<file path="src/rtl/led_blink_sequencer.sv">
// Blink-pattern scheduler: steps a variable clock divider through a table of
// (divisor, toggle-count) entries, switching divisor only on a divider toggle.
module led_blink_sequencer #(
  parameter int unsigned      WIDTH    = 8,
  parameter int unsigned      DEPTH    = 8,
  parameter int unsigned      CNT_W    = 8,
  parameter logic [WIDTH-1:0] IDLE_DIV = '1
) (
  input  logic                     clk_in,
  input  logic                     glb_reset,
  input  logic                     cfg_we,
  input  logic [$clog2(DEPTH)-1:0] cfg_addr,
  input  logic [WIDTH-1:0]         cfg_divisor,
  input  logic [CNT_W-1:0]         cfg_toggles,
  input  logic [$clog2(DEPTH):0]   seq_len,
  input  logic                     loop_en,
  input  logic                     start,
  input  logic                     stop,
  input  logic                     div_tick,
  output logic [WIDTH-1:0]         divisor,
  output logic                     busy,
  output logic [$clog2(DEPTH)-1:0] step_idx,
  output logic                     seq_done,
  output logic                     cfg_err
);

  localparam int unsigned AW      = $clog2(DEPTH);
  localparam logic [AW:0] LEN_MAX = (AW + 1)'(DEPTH);

  typedef enum logic [1:0] {StIdle, StLoad, StRun, StDone} state_e;

  state_e             state_q, state_d;
  logic               tick_q;
  logic [WIDTH-1:0]   divisor_q, divisor_d;
  logic [AW-1:0]      step_q, step_d;
  logic [CNT_W-1:0]   rem_q, rem_d;
  logic [AW:0]        len_q, len_d;
  logic               loop_q, loop_d;
  logic               seq_done_q, seq_done_d;
  logic               cfg_err_q, cfg_err_d;
  logic [WIDTH-1:0]   tbl_div_q [DEPTH];
  logic [WIDTH-1:0]   tbl_div_d [DEPTH];
  logic [CNT_W-1:0]   tbl_tog_q [DEPTH];
  logic [CNT_W-1:0]   tbl_tog_d [DEPTH];

  logic               toggle;
  logic               len_ok;
  logic               last_step;
  logic [AW-1:0]      load_idx;
  logic [WIDTH-1:0]   ld_div;
  logic [CNT_W-1:0]   ld_tog;

  assign toggle    = div_tick ^ tick_q;
  assign len_ok    = (seq_len != '0) && (seq_len <= LEN_MAX);
  assign last_step = ({1'b0, step_q} == (len_q - 1'b1));

  // Step to load on the next boundary, with zero entries promoted to 1.
  always_comb begin
    load_idx = '0;
    if (state_q == StRun && !last_step) begin
      load_idx = step_q + 1'b1;
    end
    ld_div = (tbl_div_q[load_idx] == '0) ? WIDTH'(1) : tbl_div_q[load_idx];
    ld_tog = (tbl_tog_q[load_idx] == '0) ? CNT_W'(1) : tbl_tog_q[load_idx];
  end

  // Table writes are accepted only while idle.
  always_comb begin
    tbl_div_d = tbl_div_q;
    tbl_tog_d = tbl_tog_q;
    if (cfg_we && state_q == StIdle) begin
      tbl_div_d[cfg_addr] = cfg_divisor;
      tbl_tog_d[cfg_addr] = cfg_toggles;
    end
  end

  // Sequencer next-state; stop overrides everything in the active states.
  always_comb begin
    state_d    = state_q;
    divisor_d  = divisor_q;
    step_d     = step_q;
    rem_d      = rem_q;
    len_d      = len_q;
    loop_d     = loop_q;
    seq_done_d = 1'b0;
    cfg_err_d  = cfg_we && (state_q != StIdle);
    unique case (state_q)
      StIdle: begin
        if (start) begin
          if (!len_ok) begin
            cfg_err_d = 1'b1;
          end else if (!stop) begin
            len_d   = seq_len;
            loop_d  = loop_en;
            step_d  = '0;
            state_d = StLoad;
          end
        end
      end
      StLoad: begin
        if (stop) begin
          state_d   = StIdle;
          divisor_d = IDLE_DIV;
          step_d    = '0;
        end else if (toggle) begin
          divisor_d = ld_div;
          rem_d     = ld_tog;
          step_d    = '0;
          state_d   = StRun;
        end
      end
      StRun: begin
        if (stop) begin
          state_d   = StIdle;
          divisor_d = IDLE_DIV;
          step_d    = '0;
        end else if (toggle) begin
          if (rem_q > CNT_W'(1)) begin
            rem_d = rem_q - 1'b1;
          end else if (!last_step || loop_q) begin
            step_d    = load_idx;
            divisor_d = ld_div;
            rem_d     = ld_tog;
          end else begin
            state_d = StDone;
          end
        end
      end
      StDone: begin
        state_d   = StIdle;
        divisor_d = IDLE_DIV;
        step_d    = '0;
        seq_done_d = !stop;
      end
      default: state_d = StIdle;
    endcase
  end

  // State and table registers with synchronous reset.
  always_ff @(posedge clk_in) begin
    if (glb_reset) begin
      state_q    <= StIdle;
      tick_q     <= 1'b0;
      divisor_q  <= IDLE_DIV;
      step_q     <= '0;
      rem_q      <= '0;
      len_q      <= '0;
      loop_q     <= 1'b0;
      seq_done_q <= 1'b0;
      cfg_err_q  <= 1'b0;
      for (int i = 0; i < DEPTH; i++) begin
        tbl_div_q[i] <= '0;
        tbl_tog_q[i] <= '0;
      end
    end else begin
      state_q    <= state_d;
      tick_q     <= div_tick;
      divisor_q  <= divisor_d;
      step_q     <= step_d;
      rem_q      <= rem_d;
      len_q      <= len_d;
      loop_q     <= loop_d;
      seq_done_q <= seq_done_d;
      cfg_err_q  <= cfg_err_d;
      tbl_div_q  <= tbl_div_d;
      tbl_tog_q  <= tbl_tog_d;
    end
  end

  assign divisor  = divisor_q;
  assign busy     = (state_q == StLoad) || (state_q == StRun);
  assign step_idx = step_q;
  assign seq_done = seq_done_q;
  assign cfg_err  = cfg_err_q;

endmodule

</file>
<file path="config.mk">
export PLATFORM = asap7
export DESIGN_NAME = led_blink_sequencer
export DESIGN_NICKNAME = d
export VERILOG_FILES = /design/src/rtl/led_blink_sequencer.sv
export SDC_FILE = /design/constraint.sdc
export NUM_CORES = 1
export LEC_CHECK = 0
export CORE_UTILIZATION = 40
export CORNER = BC
export CTS_CLUSTER_SIZE = 24
export DETAILED_ROUTE_END_ITERATION = 6
export DONT_BUFFER_PORTS = 1
export SLEW_MARGIN = 15
export SYNTH_ARGS = -nofsm -noshare
export SYNTH_HDL_FRONTEND = slang
export SYNTH_SLANG_ARGS = --single-unit
</file>
<file path="constraint.sdc">
# times in ps, capacitances in fF
create_clock -name clk_in -period 290 [get_ports clk_in]
set_input_delay 14.5 -clock clk_in [delete_from_list [all_inputs] [get_ports clk_in]]
set_output_delay 14.5 -clock clk_in [all_outputs]
set_load 5 [all_outputs]
</file>
==> flow_summary.toml, run 1 <==
[logic_synthesis]
synth_seq_cells = 157
ys_top_cells_by_count = "DFFHQNx1 (157), NAND2x1 (156), OA211x2 (146)"
yosysSeqAreaShare_pct = 40.76
synth.most_common_cell = "DFFHQNx1"
avgSynthCellArea_sq_um = 0.1331
synth_top_cell_area_share_pct = 40.76
ys_warn_count = 1
synth.net_count = 874
synth_area_sq_um = 112.3
synth.distinct_cells = 35
yosysTopAreaCell = "DFFHQNx1"
ys.flop_type = "DFFHQNx1"
async_reset_ff_share_pct = 0
synth.area.top_cells = "DFFHQNx1 (41%), OA211x2 (15%), NAND2x1 (12%), AO21x1 (4.2%), OA21x2 (3.8%)"
syn_inst = 844

[placement]
dpl-instance-area_sq_um = 114.8
dp_hpwl_mm = 1.667
post-place-cells = 943
gp_congestion = 0.5716
place_ws_ps = 1.736
portBuffers = 0

[run_status]
status = "finished, final reports clean"

[global_routing]
grt_pass1_wl_mm = 3.974
busiest_layer = "M2"
grt_usage_pct = 8.944
grt_max_degree = 73
grt_pass1_vias = 7550
globalRoute.totalOverflow = 0
grtUsagem4_pct = 1.833
grt_use_m3_pct = 16.58
m2_usage_pct = 23.83

[route]
post-route-drc-count = 0
wl_mm = 2.599
vias = 8516
ant_nets = 0
via_per_inst = 7.742
drt_iter0_markers = 207
dr.pass1.iters = 4
wl_per_cell_um = 2.363

[pwr]
seq_power_share_pct = 41.8
intPower_uw = 1659
p_sw_uw = 619.2
combPwrFrac_pct = 20.9
pwr_density_cell_nw_per_um2 = 17520
power_frac_clock_pct = 37.3
switching_share_pct = 27.18
p_leak_uw = 0.09147
vdd_ir_drop_max_uv = 5476

[timing]
setup_viol_count_final = 0
rsz0062_at_grt = "true"
fin_ws_ps = 1.500
hold_slack_ps = 2.442
max_slew.worst_pin.slew_ps = 116.0
hold_viol_final = 0
fin_crit_ps = 288.5
slew_headroom_pct = 63.75
clock_skew_ps = 4.772
period_share_pct = 99.48
fmax_mhz = 3466
slew_violations = 0

[layout]
instances_no_fill = 1100
fillers = 1399
fin_nets = 995
finalInstanceArea_sq_um = 130.1
drive_gt1_share_pct = 49.18
diodes = 0
syn2layout_area_growth_pct = 15.78
multi_input_area_sq_um = 59.37
fin_util_pct = 47.32
regArea_sq_um = 45.80

[clocking]
cts.reportedPaths.clkPinSlew_ps = 13
htree_num_levels = 4
cts_tree = "done"
numCtsBuffers = 17
cts-root-buf = "BUFx4"
cts_sinks = 157
clockBufferDepth = 2
clk-insertion-delay-late_ps = 63

[die]
die_h_um = 18.76
design.core.area_sq_um = 274.8
initial_core_util_pct = 40.87
io_pins = 44
row_count = 61
die_x_um = 18.76
die-area_sq_um = 351.8

[critical_path]
cp-end-kind = "register"
r2r_setup_slack_ps = 1
regToRegStartpoint = "len_q[1]"
critPathKind = "reg -> reg"
required_ps = 343
crit_arrival_ps = 342
start_kind = "register"
crit_fanout = 8
startpoint = "len_q[1]"

[job]
maxCapViolCount = 0

[worst_hold_path]
hp-class = "in -> reg"
hold_start = "glb_reset"
-- metal layers --
metal	routed length, um	share of wire (%)	up-vias
M1	-	-	3263
M2	1206	46	4746
M3	1157	45	464
M4	192	7.4	43
M5	42	1.6	0
M6	0	0	0
M7	0	0	-
-- metrics by stage --
stage / power, uW / setup TNS, ps
after floorplan: 1354 / 0
after global placement: 1399 / 0
after detailed placement: 1398 / 0
after CTS: 2281 / 0
after global routing: 2330 / -6.000
final: 2278 / 0
-- final timing paths --
check,cells past startpoint,end
worst min register to register,2,divisor[4]
worst min-delay path,5,seq_done
worst max-delay path,11,divisor[0]
worst max register to register,11,divisor[0]
-- cell usage in the layout, fill, tap and decap left out, types with 21 or more instances in the layout --
| cell | synthesis | layout |
|---|---|---|
| AND2x2 | 37 | 37 |
| AO21x1 | 54 | 53 |
| BUFx2 | 53 | 125 |
| BUFx3 | 7 | 35 |
| DFFHQNx1 | 157 | 156 |
| INVx1 | 41 | 40 |
| NAND2x1 | 156 | 156 |
| OA211x2 | 146 | 146 |
| OA21x2 | 42 | 42 |
| OR2x2 | 21 | 21 |
| OR3x1 | 25 | 25 |
-- final cells by class --
class / instances / area share [%]
multi-input combinational: 580 / 45.65
sequential: 157 / 35.21
timing repair buffer: 167 / 10.37
clock buffer: 27 / 4.092
tap: 122 / 2.735
inverter: 42 / 1.446
clock inverter: 5 / 0.4933
-- kinds of logic after synthesis --
family,synth area share (%)
AOI/OAI and AO/OA,30.45
and+or+nand+nor,21.38
DFF,40.76
buffers and inverters,6.399
xor gates and xnor gates,1.012
-- power groups by stage --
stage	Sequential (uW)	Combinational, uW	Clock [uW]
2_1_floorplan	969	385	0
3_3_place_gp	980	419	0
3_5_place_dp	979	419	0
4_1_cts	953	471	856
5_1_grt	956	497	877
6_report	953	477	849
-- state kept, by name, summed over array words and instances (netlist names) --
register and count:
state_q 2, tbl_div_q 64, rem_q 8, step_idx 3, loop_q 1, tick_q 1
cfg_err 1, divisor 8, seq_done 1, len_q 4, tbl_tog_q 64
-- worst max-delay path, stage by stage (launching register included) --
cell and delay [ps]:
DFFHQNx2 50, NAND2x1 16, XNOR2x2 25, AO211x2 30, BUFx6f 16, AO21x1 17
BUFx6f 16, OA21x2 17, AO32x1 21, AND4x1 23, AND4x1 22, OA33x2 20
-- timing repair --
| item | CTS | global route |
|---|---|---|
| hold endpoints to repair | 153 | 1 |
| gates resized for setup | 0 | 2 |
| endpoints found under the setup margin | 0 | 4 |
| setup buffers | 0 | 4 |
| hold buffers | 120 | 1 |
No activity file was read; power rests on OpenSTA's default activity.
==> run 2: changes to the inputs <==
Settings changed: CORE_MARGIN set to 1, PLACE_DENSITY set to 0.68.
==> flow_summary.toml, run 2 (same netlist as run 1, synthesis figures left out) <==
[run_status]
status = "finished, final reports clean"

[timing]
max_slew.worst_pin.slew_ps = 111.2
period_share_pct = 97.50
fin_crit_ps = 282.8
clock_skew_ps = 6.236
tns_ps = 0
rsz0062_at_grt = "false"
setup_viol_count_final = 0
slew_violations = 0
slew_headroom_pct = 65.24
fmax_mhz = 3537
hold_viol_final = 0

[layout]
instances_no_fill = 1097
fin_nets = 992
top_regs = "tbl_div_q: 64 flops, tbl_tog_q: 64 flops"
drive_gt1_share_pct = 48.92
syn2layout_area_growth_pct = 15.63
fillers = 1347
diodes = 0
multi_input_area_sq_um = 59.36
final_cell_mix = "NAND2x1 (156), DFFHQNx1 (156), OA211x2 (146)"
regArea_sq_um = 45.80
fin_util_pct = 47.26

[global_routing]
globalRoute.totalOverflow = 0
grt_usage_pct = 8.761
grt_pass1_vias = 7600
m2_usage_pct = 22.56
grt_max_degree = 66
grtUsagem4_pct = 2.047
grt_use_m3_pct = 16.52
grt_pass1_wl_mm = 3.931
busiest_layer = "M2"

[die]
design.core.area_sq_um = 274.8
initial_core_util_pct = 40.87
row_count = 61
die-area_sq_um = 351.8
die_h_um = 18.76
io_pins = 44
die_x_um = 18.76

[pwr]
pwr_density_cell_nw_per_um2 = 17890
combPwrFrac_pct = 20.8
seq_power_share_pct = 40.8
p_sw_uw = 631.9
vdd_ir_drop_max_uv = 6199
p_leak_uw = 0.09068
power_frac_clock_pct = 38.4
intPower_uw = 1691
switching_share_pct = 27.20

[route]
post-route-drc-count = 0
dr.pass1.iters = 3
wl_m3_mm = 1.153
m4_length_um = 251
ant_nets = 0
wl_per_cell_um = 2.279
drt_iter0_markers = 205
vias = 8474
via_per_inst = 7.725
wl_mm = 2.500
drt-m2-wl_mm = 1.050

[job]
maxCapViolCount = 0

[critical_path]
crit_arrival_ps = 336
regToRegStartpoint = "len_q[1]"
crit_fanout = 9
cp-end-kind = "register"
critPathKind = "reg -> reg"
required_ps = 343
startpoint = "len_q[1]"
start_kind = "register"

[clocking]
numCtsBuffers = 17
htree_num_levels = 4
cts-root-buf = "BUFx4"
cts.reportedPaths.clkPinSlew_ps = 14
cts_sinks = 157
clk-insertion-delay-late_ps = 65
cts_tree = "done"
clockBufferDepth = 2

[placement]
portBuffers = 0
gp_congestion = 0.5485
dp_hpwl_mm = 1.596
post-place-cells = 943

[worst_hold_path]
hp-class = "in -> reg"
hold_start = "stop"
-- run 2: what timing repair did --
item                                    CTS  global route
endpoints found under the hold margin   153             3
hold buffers                            118             2
setup buffers                             0             2
gates resized for setup                   0             1
endpoints found under the setup margin    0             3
-- run 2: critical path, stage by stage, from the launching register on --
cell and delay (ps):
DFFHQNx2 49, NAND2x1 15, XNOR2x2 25, AO211x2 28, BUFx3 17, AO21x1 32
OA21x2 25, AO32x1 23, AND3x1 20, AND4x1 22, OA21x2 15
-- run 2: cell type report --
type / instances / area share [%]
tap: 122 / 2.739
clock buffer: 25 / 4.198
sequential: 157 / 35.26
inverter: 42 / 1.448
clock inverter: 7 / 0.6848
timing repair buffer: 164 / 9.969
multi-input combinational: 580 / 45.70
-- run 2: power groups by stage --
stage                     Sequential [uW]  Clock (uW)  Combinational, uW
after global routing                  951         921                505
after floorplan                       969           0                385
final                                 948         893                482
after detailed placement              974           0                424
after CTS                             949         898                476
after global placement                975           0                424
-- run 2: metal layers --
metal,part of all wire (%),vias up
M3,46,509
M5,1.8,0
M6,0,0
M4,10,46
M2,42,4663
M1,-,3256
M7,0,-
-- run 2: per-stage QoR --
stage               hold slack (ps)  setup slack [ps]  instance area [sq um]  total power (uW)
CTS                         0.02257             8.832                  129.5              2323
detailed placement            13.07             5.604                  114.6              1399
finish                        1.094             7.241                  129.9              2323
global route                 0.1107           0.07483                  129.9              2376
floorplan                     17.45             16.86                  112.3              1354
global placement              12.92             9.339                  114.6              1399
-- run 2: final timing paths --
path / to / slack (ps) / cells past startpoint
worst max-delay path: rem_q[0] / 7 / 10
worst min-delay path: seq_done / 1 / 5
worst max register to register: rem_q[0] / 7 / 10
worst min register to register: divisor[3] / 47 / 2
